==> config.mk <==
export PLATFORM = asap7
export DESIGN_NAME = bitstream_buffer
export DESIGN_NICKNAME = d
export VERILOG_FILES = /design/src/rtl/bitstream_buffer_pkg.sv /design/src/rtl/bitstream_shift_merge.sv /design/src/rtl/bitstream_buffer.sv
export SDC_FILE = /design/constraint.sdc
export NUM_CORES = 1
export LEC_CHECK = 0
export ABC_AREA = 1
export BUFFER_PORTS_ARGS = -buffer_cell BUFx2_ASAP7_75t_R
export CORE_MARGIN = 2
export CORE_UTILIZATION = 67
export CORNER = BC
export CTS_CLUSTER_SIZE = 16
export DETAILED_ROUTE_END_ITERATION = 16
export PLACE_DENSITY = 0.89
export SLEW_MARGIN = 20
export SYNTH_ARGS = -nofsm -noshare
export SYNTH_HDL_FRONTEND = slang
export SYNTH_HIERARCHICAL = 1
export SYNTH_MINIMUM_KEEP_SIZE = 0
export SYNTH_SLANG_ARGS = --single-unit
==> constraint.sdc <==
# times in ps, capacitances in fF
create_clock -name clk -period 705 [get_ports clk]
set_input_delay 141 -clock clk [delete_from_list [all_inputs] [get_ports clk]]
set_output_delay 141 -clock clk [all_outputs]
set_load 1 [all_outputs]
==> src/rtl/bitstream_buffer_pkg.sv <==
// Shared widths, limits and error coding for the bitstream window buffer.
// Imported by the buffer top and its shift/merge datapath.
package bitstream_buffer_pkg;

    localparam int WIN_W   = 16;
    localparam int BUF_W   = 32;
    localparam int COUNT_W = 6;

    localparam logic [COUNT_W-1:0] WIN_COUNT       = 6'd16;
    localparam logic [4:0]         MAX_CONSUME_LEN = 5'd16;

    // Sticky error meaning: the only recorded fault is an illegal consume request.
    typedef enum logic [0:0] {
        ERR_NONE            = 1'b0,
        ERR_ILLEGAL_CONSUME = 1'b1
    } err_code_t;

    function automatic logic consume_len_legal(input logic [4:0] len);
        return (len <= MAX_CONSUME_LEN);
    endfunction

endpackage

==> src/rtl/bitstream_shift_merge.sv <==
// Combinational datapath: drop consumed bits off the top of the buffer and
// OR the incoming word in directly below the bits that remain.
module bitstream_shift_merge
    import bitstream_buffer_pkg::*;
(
    input  logic [BUF_W-1:0]   buf_cur,
    input  logic [COUNT_W-1:0] shift_len,
    input  logic [WIN_W-1:0]   word_in,
    input  logic [COUNT_W-1:0] fill_pos,
    input  logic               refill,
    output logic [BUF_W-1:0]   buf_next
);

    logic [BUF_W-1:0] shifted_s;
    logic [BUF_W-1:0] insert_s;

    // Left barrel shift plus right-shifted insert; zeros below the valid region keep the OR safe
    always_comb begin
        shifted_s = buf_cur << shift_len;
        insert_s  = {BUF_W{1'b0}};
        if (refill) begin
            insert_s = {word_in, {WIN_W{1'b0}}} >> fill_pos;
        end else begin
            insert_s = {BUF_W{1'b0}};
        end
        buf_next = shifted_s | insert_s;
    end

endmodule

==> src/rtl/bitstream_buffer.sv <==
// Left-aligned 16-bit bitstream window for the syntax decoders: absorbs
// 16-bit RBSP words and retires up to 16 consumed bits every cycle.
module bitstream_buffer
    import bitstream_buffer_pkg::*;
#(
    parameter int CNT_W = 32
) (
    input  logic             clk,
    input  logic             reset,
    input  logic             flush,
    input  logic [15:0]      word_in,
    input  logic             word_valid,
    output logic             word_ready,
    input  logic             consume_valid,
    input  logic [4:0]       consume_len,
    output logic [15:0]      BitStream_buffer_output,
    output logic             buffer_valid,
    output logic             byte_aligned,
    output logic [CNT_W-1:0] bits_consumed,
    output logic             err
);

    logic [BUF_W-1:0]   buf_r;
    logic [COUNT_W-1:0] count_r;
    logic [2:0]         phase_r;
    logic [CNT_W-1:0]   bits_consumed_r;
    err_code_t          err_r;

    logic [BUF_W-1:0]   buf_next_s;
    logic [COUNT_W-1:0] count_next_s;
    logic [COUNT_W-1:0] take_len_s;
    logic [COUNT_W-1:0] fill_pos_s;
    logic               buffer_valid_s;
    logic               word_ready_s;
    logic               take_s;
    logic               illegal_s;
    logic               refill_s;

    // Consume/refill decisions; readiness looks only at the registered fill level
    always_comb begin
        buffer_valid_s = 1'b0;
        word_ready_s   = 1'b0;
        take_s         = 1'b0;
        illegal_s      = 1'b0;
        take_len_s     = {COUNT_W{1'b0}};
        fill_pos_s     = {COUNT_W{1'b0}};
        refill_s       = 1'b0;
        count_next_s   = {COUNT_W{1'b0}};

        buffer_valid_s = (count_r >= WIN_COUNT);
        word_ready_s   = (count_r <= WIN_COUNT) && !flush;
        take_s         = consume_valid && buffer_valid_s && consume_len_legal(consume_len);
        illegal_s      = consume_valid && !take_s;
        if (take_s) begin
            take_len_s = {1'b0, consume_len};
        end else begin
            take_len_s = {COUNT_W{1'b0}};
        end
        // Fill level after the consume; the new word lands right below it
        fill_pos_s = count_r - take_len_s;
        refill_s   = word_valid && word_ready_s;
        if (refill_s) begin
            count_next_s = fill_pos_s + WIN_COUNT;
        end else begin
            count_next_s = fill_pos_s;
        end
    end

    bitstream_shift_merge u_shift_merge (
        .buf_cur   (buf_r),
        .shift_len (take_len_s),
        .word_in   (word_in),
        .fill_pos  (fill_pos_s),
        .refill    (refill_s),
        .buf_next  (buf_next_s)
    );

    // Buffer state; flush restarts at a byte-aligned NAL boundary but keeps the error flag
    always_ff @(posedge clk) begin
        if (reset) begin
            buf_r           <= {BUF_W{1'b0}};
            count_r         <= {COUNT_W{1'b0}};
            phase_r         <= 3'd0;
            bits_consumed_r <= {CNT_W{1'b0}};
            err_r           <= ERR_NONE;
        end else if (flush) begin
            buf_r           <= {BUF_W{1'b0}};
            count_r         <= {COUNT_W{1'b0}};
            phase_r         <= 3'd0;
            bits_consumed_r <= {CNT_W{1'b0}};
            err_r           <= err_r;
        end else begin
            buf_r           <= buf_next_s;
            count_r         <= count_next_s;
            phase_r         <= phase_r + take_len_s[2:0];
            bits_consumed_r <= bits_consumed_r + CNT_W'(take_len_s);
            if (illegal_s) begin
                err_r <= ERR_ILLEGAL_CONSUME;
            end else begin
                err_r <= err_r;
            end
        end
    end

    assign BitStream_buffer_output = buf_r[BUF_W-1:BUF_W-WIN_W];
    assign buffer_valid            = buffer_valid_s;
    assign byte_aligned            = (phase_r == 3'd0);
    assign word_ready              = word_ready_s;
    assign bits_consumed           = bits_consumed_r;
    assign err                     = (err_r != ERR_NONE);

endmodule

Word-level counts from Yosys, hierarchy flattened
Index checks and enable logic that the tools add are counted.
{"block": "word_totals", "ff_bits": 74, "in_bits": 26, "output_inout_bits": 52, "elab_cells": 29}
{"block": "classes", "add_sub_neg": 4, "order_cmp": 3, "shifts": 2, "n_mux": 3, "bitwise": 2, "reduce_logical": 10}
{"cell": "adder 32 x 6 -> 32 bit", "n": 1}
{"cell": "two-way mux 32 bit", "n": 1}
{"cell": "OR 32 bit", "n": 1}
{"cell": "left shift 32 x 5 -> 32 bit", "n": 1}
{"cell": "right shift 32 x 6 -> 32 bit", "n": 1}
{"cell": "adder 6 x 5 -> 6 bit (second input constant)", "n": 1}
{"cell": "greater-or-equal comparator 6 x 5 -> 1 bit (second input constant)", "n": 1}
{"cell": "<= comparator 6 x 5 -> 1 bit (second input constant)", "n": 1}
{"cell": "two-way mux 6 bit", "n": 1}
{"cell": "subtractor 6 bit", "n": 1}
{"cell": "<= comparator 5 bit (second input constant)", "n": 1}
{"cell": "logical AND 1 bit", "n": 5}
{"cell": "two-way mux 5 bit", "n": 1}
{"cell": "adder 3 bit", "n": 1}
{"cell": "logical NOT 3 bit", "n": 1}
{"cell": "logical NOT 1 bit", "n": 2}
{"cell": "AND reduction 2 bit", "n": 1}
{"cell": "OR reduction 2 bit", "n": 1}
{"cell": "NOT 1 bit", "n": 1}

Longest topological paths before layout
Gate-level depths: netlist of run 1.
{"block": "depth", "word_depth": 8, "mapped_depth": 18, "ltp_nobuf": 17}

By module
Netlist of run 1, hierarchy kept.
{"module": "bitstream_shift_merge", "instances": 1, "cells_per_inst": 634, "area_per_inst_um2": 68.249, "seq_area_each_um2": 0.000}
{"module": "bitstream_buffer", "instances": 1, "cells_per_inst": 469, "area_per_inst_um2": 56.920, "seq_area_each_um2": 21.578}

Worst setup path after synthesis of run 1
OpenSTA, ideal clock, no wires.
{"block": "synth_timing", "path_kind": "input to register", "startpoint": "input consume_len[1]", "endpoint": "register buf_r[15]", "setup_ps": 15.0, "arrival_time_ps": 466.7, "required_ps": 690.0, "path_slack_ps": 223.3, "cell_stages": 17, "path_buffers": 1, "cell_sequence": "NOR2x1 AOI21x1 NOR3x1 FAx1 MAJx2 MAJx2 FAx1 INVx1 INVx2 AND3x1 BUFx6f NAND2x2 INVx4 OA21x2 NOR3x1 NAND2x2 AND2x2"}
{"block": "synth_via", "elab_chain_cells": 7, "word_cells_on_any_way": 8, "cone_classes": "1 x add/sub; 1 x order compare; 2 x shift; 2 x mux; 1 x bitwise; 1 x reduce/logical"}
{"item": "start: declaration", "line": "bitstream_buffer.sv:15", "source": "input logic [4:0] consume_len,"}
{"item": "<= comparator 5 bit", "line": "bitstream_buffer_pkg.sv:19", "source": "return (len <= MAX_CONSUME_LEN);"}
{"item": "logical AND 1 bit", "line": "bitstream_buffer.sv:52", "source": "take_s = consume_valid && buffer_valid_s && consume_len_legal(consume_len);"}
{"item": "two-way mux 5 bit (*)", "line": "bitstream_buffer.sv:54", "source": "if (take_s) begin"}
{"item": "named net take_len_s[1]", "line": "bitstream_buffer.sv:31", "source": "logic [COUNT_W-1:0] take_len_s;"}
{"item": "subtractor 6 bit (*)", "line": "bitstream_buffer.sv:60", "source": "fill_pos_s = count_r - take_len_s;"}
{"item": "named net fill_pos_s[4]", "line": "bitstream_buffer.sv:32", "source": "logic [COUNT_W-1:0] fill_pos_s;"}
{"item": "right shift 32 x 6 -> 32 bit (*)", "line": "bitstream_shift_merge.sv:22", "source": "insert_s = {word_in, {WIN_W{1'b0}}} >> fill_pos;"}
{"item": "two-way mux 32 bit (*)", "line": "bitstream_shift_merge.sv:21", "source": "if (refill) begin"}
{"item": "OR 32 bit (*)", "line": "bitstream_shift_merge.sv:26", "source": "buf_next = shifted_s | insert_s;"}
{"item": "named net buf_next_s[15]", "line": "bitstream_buffer.sv:29", "source": "logic [BUF_W-1:0] buf_next_s;"}
{"item": "end signal: assignment", "line": "bitstream_buffer.sv:81", "source": "buf_r <= {BUF_W{1'b0}};"}
{"item": "end signal: assignment", "line": "bitstream_buffer.sv:87", "source": "buf_r <= {BUF_W{1'b0}};"}
{"item": "end signal: assignment", "line": "bitstream_buffer.sv:93", "source": "buf_r <= buf_next_s;"}
{"item": "end: declaration", "line": "bitstream_buffer.sv:23", "source": "logic [BUF_W-1:0] buf_r;"}
The timed path passes the listed nets; every way through them passes the cells marked *.
A chain may end at the register's enable or synchronous reset.

Worst setup path in the final report of run 1
{"block": "layout_timing", "startpoint": "input consume_len[0]", "endpoint": "register buf_r[15]"}
{"block": "layout_via", "elab_chain_cells": 7, "word_cells_on_any_way": 8, "cone_classes": "1 x add/sub; 1 x order compare; 2 x shift; 2 x mux; 1 x bitwise; 1 x reduce/logical"}
{"item": "<= comparator 5 bit", "line": "bitstream_buffer_pkg.sv:19"}
{"item": "logical AND 1 bit", "line": "bitstream_buffer.sv:52"}
{"item": "two-way mux 5 bit (*)", "line": "bitstream_buffer.sv:54"}
{"item": "subtractor 6 bit (*)", "line": "bitstream_buffer.sv:60"}
{"item": "named net fill_pos_s[4]", "line": "bitstream_buffer.sv:32"}
{"item": "right shift 32 x 6 -> 32 bit (*)", "line": "bitstream_shift_merge.sv:22"}
{"item": "two-way mux 32 bit (*)", "line": "bitstream_shift_merge.sv:21"}
{"item": "OR 32 bit (*)", "line": "bitstream_shift_merge.sv:26"}
{"item": "named net buf_next_s[15]", "line": "bitstream_buffer.sv:29"}
Marks and branches as above.

==> reports/results.txt, run 1 <==
Vias -> 9442
Crit-path max FO -> 10
Final wirelength -> 2.64 mm
Clk sinks -> 74
CTS clk-pin slew, worst paths -> 20 ps
Clock Skew -> 3.51 ps
Post-DP HPWL -> 2.11 mm
Critical Path Source Type -> input port
Starting Density -> 68.1%
Total placed instance area -> 127 µm²
Hold Path Stages -> 2
Share of layout cells above drive strength 1 -> 20.9%
Sequential area share after synthesis -> 17.2%
CP peak stage delay -> 52 ps
Clock Tree Root -> BUFx4
Hold Crit Class -> reg2reg
Slew @ Worst Pin -> 204 ps
Final setup TNS -> 0 ps
H-tree depth -> 3
Post-synthesis xor/xnor area fraction -> 1.79%
R2r endpoint -> buf_r[15]
#FFs+latches synth -> 74
Diodes inserted -> 0
Crit end category -> register
Most used DFF post-synth -> DFFHQNx1
CP arrival -> 539 ps
Largest family of logic cells by synthesized area -> compound AO/OA/AOI/OAI gates
Master of the slowest instance on the critical path -> AND3x1
Clk buf depth -> 2
WHS Endpoint -> err
DIE WIDTH -> 17.7 µm
CP cell instances -> BUFx2, NOR2x1, NAND2x1, AOI21x1, AND3x1, FAx1, MAJx2, MAJx2, FAx1, INVx1, INVx2, AND3x1, NAND2x2, INVx4, OA21x2, NOR3x1, NAND2x2, AND2x2
Largest net degree at the start of global routing -> 52
Unrepaired setup endpoints after global routing -> no
CP Class -> in2reg
Min-delay src -> err
Slew headroom -> 36.2%
Max Cap Violations -> 0
Total chip power -> 371 µW
CTS resizes -> 0
Required @ worst endpoint -> 745 ps
FMAX -> 2000 MHz
Final Cycle Share -> 70.8%
Filler cells -> 928
Via density per instance -> 7.65
Final min period -> 499 ps
R2R cell count -> 17
Setup Buffers After CTS -> 0
Vias in the first global route -> 8412
Syn Area/Cell -> 0.113 µm²
Hold buffers post-CTS -> 0
Adder-cell share of the synthesized area -> 1.03%
# setup viols final -> 0
First-pass GRT wire length -> 4.21 mm
Compound-Gate Fraction of Synth Area -> 35.1%
P&R area growth vs syn -> 2.96%
Status -> finished clean
Reg2Reg Launch Point -> count_r[5]
Io pins -> 78
Die Ht -> 17.7 µm
Final Hold Vio Count -> 0
TritonCTS clock tree -> done
Dpl ws -> 155 ps
Synth async-reset ratio -> 0%
Avg WL per Cell -> 2.14 µm
DR iter-0 viols -> 250
Number of core rows -> 50
Worst hold margin -> 44.5 ps
Placer Congestion -> 0.632
Worst vdd ir -> 1770 µV
R2R setup slack -> 254 ps
Drt pass-1 iters -> 4
Nets -> 1160
Cell area after layout -> 129 µm²
Post-route DRC -> 0
Mapped Area -> 125 µm²
Final ANT Viol Nets -> 0
Simple-gate area share of the yosys netlist -> 33.3%
Pwr Density -> 2880 nW/µm²
Die area -> 312 µm²
Core ar. -> 184 µm²
CP startpoint -> consume_len[0]
Worst setup margin -> 206 ps
Global-route usage over all layers -> 10.4%
Syn. warnings -> 33
GR Overflow Total -> 0
Cell variety after synth -> 39
Worst-Skew Late Latency -> 49 ps
Leakage -> 83.6 nW
Max-slew violations -> 0
CTS Buf Count -> 9
Cells after Synth -> 1103
Port Buffers -> 77
## sequential cells by signal, indices dropped and copies added, names as in the netlist
register       flops
buf_r             32
phase_r            3
bits_consumed     32
count_r            6
err                1
## power by group
group	leakage [nW]	switching, mW	total (mW)	internal, mW
clock	1.69	0.0657	0.130	0.0646
sequential	12.2	0.000860	0.161	0.160
combinational	69.7	0.0539	0.0800	0.0260
## cell usage after synthesis, types with 2 or more instances
master,number,area share (%)
AOI21x1,184,17
BUFx4,4,0.33
AND4x1,9,0.73
BUFx3,11,0.77
AND5x1,7,0.65
OA21x2,13,1.1
MAJx2,2,0.21
BUFx4f,5,0.47
NAND2x1,134,9.4
XNOR2x2,2,0.26
OR2x2,3,0.21
INVx2,8,0.37
BUFx6f,12,1.4
NOR2x1,81,5.7
XOR2x2,12,1.5
BUFx12f,4,0.84
AND3x1,30,2.1
NAND3x1,43,5.5
BUFx2,31,1.8
NAND2x2,25,2.9
OAI21x1,164,15
AO21x1,17,1.2
INVx4,2,0.14
FAx1,5,0.82
AND2x2,64,4.5
DFFHQNx1,74,17
BUFx10,3,0.49
INVx1,133,4.6
NOR3x1,11,1.4
## cells in the final DEF, fill, tap and decap left out, types with 2 or more instances in the layout
cell | Yosys | routed
AND2x2 | 64 | 64
AND3x1 | 30 | 30
AND4x1 | 9 | 9
AND5x1 | 7 | 7
AO21x1 | 17 | 17
AOI21x1 | 184 | 184
BUFx2 | 31 | 78
BUFx3 | 11 | 8
BUFx4 | 4 | 9
DFFHQNx1 | 74 | 74
FAx1 | 5 | 5
INVx1 | 133 | 132
INVx2 | 8 | 9
INVx3 | 0 | 2
INVx4 | 2 | 2
MAJx2 | 2 | 2
NAND2x1 | 134 | 134
NAND2x2 | 25 | 25
NAND3x1 | 43 | 43
NOR2x1 | 81 | 81
NOR3x1 | 11 | 10
OA21x2 | 13 | 13
OAI21x1 | 164 | 164
OR2x2 | 3 | 3
TIELOx1 | 1 | 2
XNOR2x2 | 2 | 2
XOR2x2 | 12 | 12
## how the worst max path moves through the flow
stage | endpoint | cells after the start
global route | buf_r[15] | 18
CTS | buf_r[15] | 18
floorplan | buf_r[15] | 17
finish | buf_r[15] | 18
global placement | buf_r[15] | 18
detailed placement | buf_r[15] | 18
## critical path: cells and delay by family
| kind | cells | cell delay [ps] |
|---|---|---|
| and+or+nand+nor | 8 | 178 |
| adders and majority gates | 4 | 97 |
| AOI/OAI and AO/OA | 2 | 50 |
| buffers and inverters | 4 | 64 |
## area by class of cell
type                       count  area [µm²]  area share, %
clock buffer                  12        1.66           1.29
clock inverter                 4       0.365          0.283
inverter                     144        6.62           5.14
multi-input combinational    813        89.3           69.3
sequential                    74        21.6           16.7
tap                          100        2.92           2.26
tie                            2      0.0875         0.0679
timing repair buffer          85        6.31           4.90
## routing by layer
layer / vias to the layer above / track usage [%] / wire, µm
M1: 3651 / - / -
M2: 5041 / 24.8 / 960
M3: 668 / 20.3 / 1250
M4: 82 / 2.80 / 340
M5: 0 / 2.25 / 82
M6: 0 / 0 / 0
M7: - / 0 / 0
## cell families after synthesis
logic type | after synthesis
flops | 74
simple gates | 410
compound gates | 382
other cells | 1
fa+ha+maj | 7
xor+xnor | 14
buf+inv | 215
## through the flow
stage | cells | utilization, %
finish | 1234 | 70.2
global route | 1234 | 70.2
CTS | 1234 | 70.2
detailed placement | 1218 | 69.0
global placement | 1218 | 69.0
floorplan | 1104 | -
Note: power is estimated with default switching activity, not from simulation.
==> inputs of run 2 (changes only) <==
--- a/config.mk
+++ b/config.mk
@@ -8,11 +8,11 @@
 export ABC_AREA = 1
 export BUFFER_PORTS_ARGS = -buffer_cell BUFx2_ASAP7_75t_R
 export CORE_MARGIN = 2
-export CORE_UTILIZATION = 67
+export CORE_UTILIZATION = 62
 export CORNER = BC
 export CTS_CLUSTER_SIZE = 16
 export DETAILED_ROUTE_END_ITERATION = 16
-export PLACE_DENSITY = 0.89
+export PLACE_DENSITY = 0.84
 export SLEW_MARGIN = 20
 export SYNTH_ARGS = -nofsm -noshare
 export SYNTH_HDL_FRONTEND = slang
==> constraint.sdc (replaced) <==
# times in ps, capacitances in fF
create_clock -name clk -period 490 [get_ports clk]
set_input_delay 98 -clock clk [delete_from_list [all_inputs] [get_ports clk]]
set_output_delay 98 -clock clk [all_outputs]
set_load 1 [all_outputs]
==> run 2 against run 1 <==
Utilization is 4.5 points lower. Critical path type unchanged. Final cell count is 1.4% higher. Hold slack got worse by 0.89 ps. Largest power group unchanged. Sequential share of layout area decreased by 0.19 points. Clock power up 43%.
==> reports/results.txt, run 2 (synthesis gave the netlist of run 1 again) <==
Status -> finished clean
Vias -> 9345 (-1.0%)
Setup Buffers After CTS -> 0 (unchanged)
Hold Crit Class -> reg2reg
Core ar. -> 199 µm² (+8.1%)
Crit end category -> register
CTS clk-pin slew, worst paths -> 19 ps (about the same)
FMAX -> 2570 MHz
Nets -> 1173 (+1.1%)
Share of layout cells above drive strength 1 -> 21.8% (+0.90 points)
Most frequent cells in the layout -> AOI21x1 (184), OAI21x1 (164), NAND2x1 (134)
Post-DP HPWL -> 2.12 mm (+0.51%)
Final min period -> 389 ps
Via density per instance -> 7.47 (-2.4%)
DR iter-0 viols -> 200 (-20%)
DIE WIDTH -> 18.2 µm (+3.1%)
Pint -> 362 µW (+44%)
Leakage -> 85.7 nW (+2.5%)
Hold buffers post-CTS -> 0 (unchanged)
Unrepaired setup endpoints after global routing -> no
Crit-path max FO -> 10 (unchanged)
Clk buf depth -> 2 (unchanged)
Max Cap Violations -> 0 (unchanged)
Slew @ Worst Pin -> 211 ps (+6.72 ps)
Clock Tree Root -> BUFx4
Cell area after layout -> 130 µm² (+1.2%)
Vias in the first global route -> 8524 (+1.3%)
Final Hold Vio Count -> 0 (unchanged)
Clock Skew -> 3.57 ps (+0.0622 ps)
CP arrival -> 428 ps (-111 ps)
CTS resizes -> 0 (unchanged)
Flop pwr share -> 43.3% (about the same)
Total placed instance area -> 128 µm² (+1.2%)
P&R area growth vs syn -> 4.15%
Diodes inserted -> 0 (unchanged)
Slew headroom -> 34.1% (-2.1 points)
Final wirelength -> 2.61 mm (-0.99%)
Max-slew violations -> 0 (unchanged)
Clock power share -> 34.9% (-0.2 points)
Final Cycle Share -> 79.3%
CTS Buf Count -> 9 (unchanged)
Starting Density -> 63.0% (-5.1 points)
Drt pass-1 iters -> 4 (unchanged)
Global-route usage over all layers -> 9.71% (-0.65 points)
Placer Congestion -> 0.579 (-8.4%)
Post-route DRC -> 0 (unchanged)
H-tree depth -> 3 (unchanged)
Number of core rows -> 52 (+4.0%)
Io pins -> 78 (unchanged)
Comb pwr share -> 21.8% (+0.3 points)
CP Class -> in2reg
Total chip power -> 534 µW (+44%)
First-pass GRT wire length -> 4.20 mm (about the same)
Filler cells -> 1111 (+20%)
Worst hold margin -> 43.6 ps (-0.887 ps)
Sw frac -> 32.3% (-0.19 points)
Clk sinks -> 74 (unchanged)
Largest net degree at the start of global routing -> 52 (unchanged)
Pwr Density -> 4100 nW/µm² (+42%)
Worst vdd ir -> 1750 µV (-1.4%)
Critical Path Source Type -> input port
Required @ worst endpoint -> 529 ps (-215 ps)
TritonCTS clock tree -> done
Die Ht -> 18.2 µm (+3.1%)
Final setup TNS -> 0 ps (unchanged)
Most common cell after layout, fill and taps aside -> AOI21x1
GR Overflow Total -> 0 (unchanged)
Final ANT Viol Nets -> 0 (unchanged)
Die area -> 332 µm² (+6.2%)
# setup viols final -> 0 (unchanged)
Avg WL per Cell -> 2.09 µm (-2.3%)
Port Buffers -> 77 (unchanged)
Net Switching -> 172 µW (+43%)
Worst-Skew Late Latency -> 49 ps (about the same)
[run 2: final timing paths]
kind / depth (start not counted) / from / to / slack [ps]
worst max-delay path: 18 / consume_len[0] / buf_r[15] / 101
worst min-delay path: 2 / err / err / 44
worst max register to register: 17 / count_r[5] / buf_r[15] / 108
worst min register to register: 2 / err / err / 44
[run 2: cell type report]
type / count / area, µm² / area share (%)
Tap cell: 104 / 3.03 / 2.33
Timing Repair Buffer: 98 / 7.68 / 5.89
Sequential cell: 74 / 21.6 / 16.6
Clock buffer: 12 / 1.66 / 1.28
Clock inverter: 4 / 0.365 / 0.280
Tie cell: 2 / 0.0875 / 0.0671
Inverter: 144 / 6.62 / 5.08
Multi-Input combinational cell: 813 / 89.3 / 68.5
[run 2: power groups by stage]
stage / registers [mW] / clock network, mW / logic (mW)
5_1_grt: 0.231 / 0.194 / 0.122
2_1_floorplan: 0.240 / 0 / 0.101
3_5_place_dp: 0.241 / 0 / 0.116
6_report: 0.232 / 0.186 / 0.117
4_1_cts: 0.232 / 0.187 / 0.116
3_3_place_gp: 0.241 / 0 / 0.115
[run 2: worst max-delay path, cell delays in order]
cell and delay, ps:
BUFx2 16, NOR2x1 14, NAND2x1 13, AOI21x1 13
AND3x1 23, FAx1 24, MAJx2 26, MAJx2 20
FAx1 28, INVx1 22, INVx2 10, AND3x1 26
NAND2x2 22, INVx4 15, OA21x2 19, NOR3x1 12
NAND2x2 9, AND2x2 16
[run 2: routing by layer]
metal	global-route usage, %	vias up	routed length, µm
M1	-	3676	-
M2	23.4	5052	989
M3	19.3	557	1260
M4	2.50	60	299
M5	1.92	0	63
M6	0	0	0
M7	0	-	0
[run 2: metrics by stage]
stage	util, %	std cells	setup slack (ps)
after global routing	65.6	1251	92.8
after CTS	65.6	1251	105
after global placement	64.6	1235	57.6
final	65.6	1251	101
after floorplan	-	1104	51.3
after detailed placement	64.6	1235	48.8
==> inputs of run 3 (changes only) <==
==> constraint.sdc (replaced) <==
# times in ps, capacitances in fF
create_clock -name clk -period 410 [get_ports clk]
set_input_delay 82 -clock clk [delete_from_list [all_inputs] [get_ports clk]]
set_output_delay 82 -clock clk [all_outputs]
set_load 1 [all_outputs]
==> run 3 against run 2 <==
First-iteration DRC count shrank 26%. Via count grew 0.72%. Total power grew 14%. Combinational power increased by 22%. Clock-buffer cell count is 2 lower. Sequential share of layout area fell by 0.17 points. Clock power hardly changed. Die area stayed put. Design area grew 1.1%. Hold slack better by 0.93 ps. Largest power group unchanged.
==> reports/results.txt, run 3 (synthesis gave the netlist of run 1 again) <==
Status -> finished clean
R2R cell count -> 16 (-1)
Clk sinks -> 74 (unchanged)
Final ANT Viol Nets -> 0 (unchanged)
CP peak stage delay -> 50 ps (+22 ps)
Vias in the first global route -> 8475 (-0.57%)
R2r endpoint -> buf_r[14]
Core ar. -> 199 µm² (unchanged)
Critical Path Most Common Cell -> NAND2x2
Largest net degree at the start of global routing -> 52 (unchanged)
Slew headroom -> 58.6% (+25 points)
Nets -> 1186 (+1.1%)
Final Util -> 66.3% (+0.69 points)
Hold Path Stages -> 2 (unchanged)
Diodes inserted -> 0 (unchanged)
Routed M4 length -> 312 µm (+4.3%)
Hold buffers post-CTS -> 0 (unchanged)
Port Buffers -> 77 (unchanged)
Placer Congestion -> 0.625 (+7.8%)
Vias -> 9412 (+0.72%)
Starting Density -> 63.0% (unchanged)
CP arrival -> 414 ps (-14 ps)
Final wirelength -> 2.68 mm (+2.6%)
Final min period -> 372 ps
Clk buf depth -> 2 (unchanged)
Global-route usage over all layers -> 9.93% (+0.21 points)
CTS clk-pin slew, worst paths -> 20 ps (about the same)
Slew @ Worst Pin -> 132 ps (-78.5 ps)
Final Hold Vio Count -> 0 (unchanged)
Count of buffer and inverter cells on the critical path -> 3 (-1)
Clock Skew -> 4.12 ps (+0.552 ps)
Final Cycle Share -> 90.8%
Via density per instance -> 7.45 (-0.32%)
WL M3 -> 1.30 mm (+3.3%)
R2R setup slack -> 38 ps (-70 ps)
Clock Tree Root -> BUFx4
CP Class -> reg2reg
Min-delay src -> err
P&R area growth vs syn -> 5.24%
Worst-Skew Late Latency -> 50 ps (about the same)
Critical Path Source Type -> register
DIE WIDTH -> 18.2 µm (unchanged)
Die area -> 332 µm² (unchanged)
Die Ht -> 18.2 µm (unchanged)
Pwr Density -> 4620 nW/µm² (+13%)
Hold Crit Class -> reg2reg
DR iter-0 viols -> 148 (-26%)
Worst hold margin -> 44.5 ps (+0.929 ps)
Crit-path max FO -> 8 (-2)
Most frequent cells in the layout -> AOI21x1 (184), OAI21x1 (164), NAND2x1 (133)
CTS resizes -> 0 (unchanged)
CP startpoint -> count_r[5]
Reg2Reg Launch Point -> count_r[5]
CP cell instances -> NAND2x2, NAND2x2, AOI21x1, AND3x1, FAx1, MAJx2, MAJx2, FAx1, INVx1, INVx2, AND3x1, NAND2x2, BUFx3, AO21x1, NAND3x1, AND2x2
Required @ worst endpoint -> 451 ps (-78 ps)
# setup viols final -> 0 (unchanged)
H-tree depth -> 3 (unchanged)
Post-route DRC -> 0 (unchanged)
Worst vdd ir -> 1810 µV (+3.5%)
GR Overflow Total -> 0 (unchanged)
TritonCTS clock tree -> done
WHS Endpoint -> err
M2 wire length -> 1.00 mm (+1.3%)
Max Cap Violations -> 0 (unchanged)
Max-slew violations -> 0 (unchanged)
Drt pass-1 iters -> 4 (unchanged)
Share of layout cells above drive strength 1 -> 22.9% (+1.1 points)
FMAX -> 2690 MHz
Number of core rows -> 52 (unchanged)
Master of the slowest instance on the critical path -> DFFHQNx1
CP top delay family -> simple AND/OR/NAND/NOR gates
Leakage -> 87.4 nW (+2.0%)
Post-DP HPWL -> 2.21 mm (+4.4%)
First-pass GRT wire length -> 4.28 mm (+1.7%)
Setup Buffers After CTS -> 0 (unchanged)
Avg WL per Cell -> 2.12 µm (+1.5%)
Most common cell after layout, fill and taps aside -> AOI21x1
CTS Buf Count -> 9 (unchanged)
Io pins -> 78 (unchanged)
Crit end category -> register
Unrepaired setup endpoints after global routing -> no
-- run 3: changes by cell type in the layout (fill, tap and decap cells not counted), sizes merged --
cell	before	now
CKINVDC	0	1
INV	148	149
BUF	110	121
-- run 3: layout make-up --
class                           instances  area [µm²]
Clock buffer                           10        1.04
Clock inverter                          6       0.816
Fill cell                            1061        66.9
Inverter                              144        6.62
Multi-Input combinational cell        813        89.5
Sequential cell                        74        21.6
Tap cell                              104        3.03
Tie cell                                2      0.0875
Timing Repair Buffer                  111        9.05
-- run 3: routing by layer --
| metal | vias to the layer above | part of all wire (%) | track usage, % |
|---|---|---|---|
| M1 | 3702 | - | - |
| M2 | 5067 | 37 | 23.8 |
| M3 | 580 | 48 | 19.5 |
| M4 | 63 | 12 | 2.75 |
| M5 | 0 | 2.4 | 2.03 |
| M6 | 0 | 0 | 0 |
| M7 | - | 0 | 0 |
-- run 3: metrics by stage --
step	power (mW)	area, µm²	instances	setup slack, ps	TNS (ps)
after floorplan	0.409	126	1104	-8.48	-9.85
after global placement	0.429	130	1248	3.73	0
after detailed placement	0.430	130	1248	-0.736	-0.874
after CTS	0.609	132	1264	39.1	0
after global routing	0.624	132	1264	26.2	0
final	0.609	132	1264	37.8	0
-- run 3: worst register-to-register path: stages, from the launching register on --
cell,delay [ps]
DFFHQNx1,50
NAND2x2,19
NAND2x2,17
AOI21x1,16
AND3x1,23
FAx1,24
MAJx2,29
MAJx2,21
FAx1,27
INVx1,18
INVx2,9
AND3x1,25
NAND2x2,12
BUFx3,24
AO21x1,23
NAND3x1,13
AND2x2,16
-- run 3: worst max-delay path by stage --
stage / endpoint / cells past startpoint
CTS: buf_r[14] / 16
detailed placement: buf_r[14] / 17
floorplan: buf_r[15] / 18
finish: buf_r[14] / 16
global placement: buf_r[14] / 17
global route: buf_r[12] / 17
-- run 3: where the power goes --
part / switching [mW] / internal, mW
Combinational: 0.0947 / 0.0486
Sequential: 0.00148 / 0.275
Clock: 0.119 / 0.0703
Total: 0.215 / 0.394
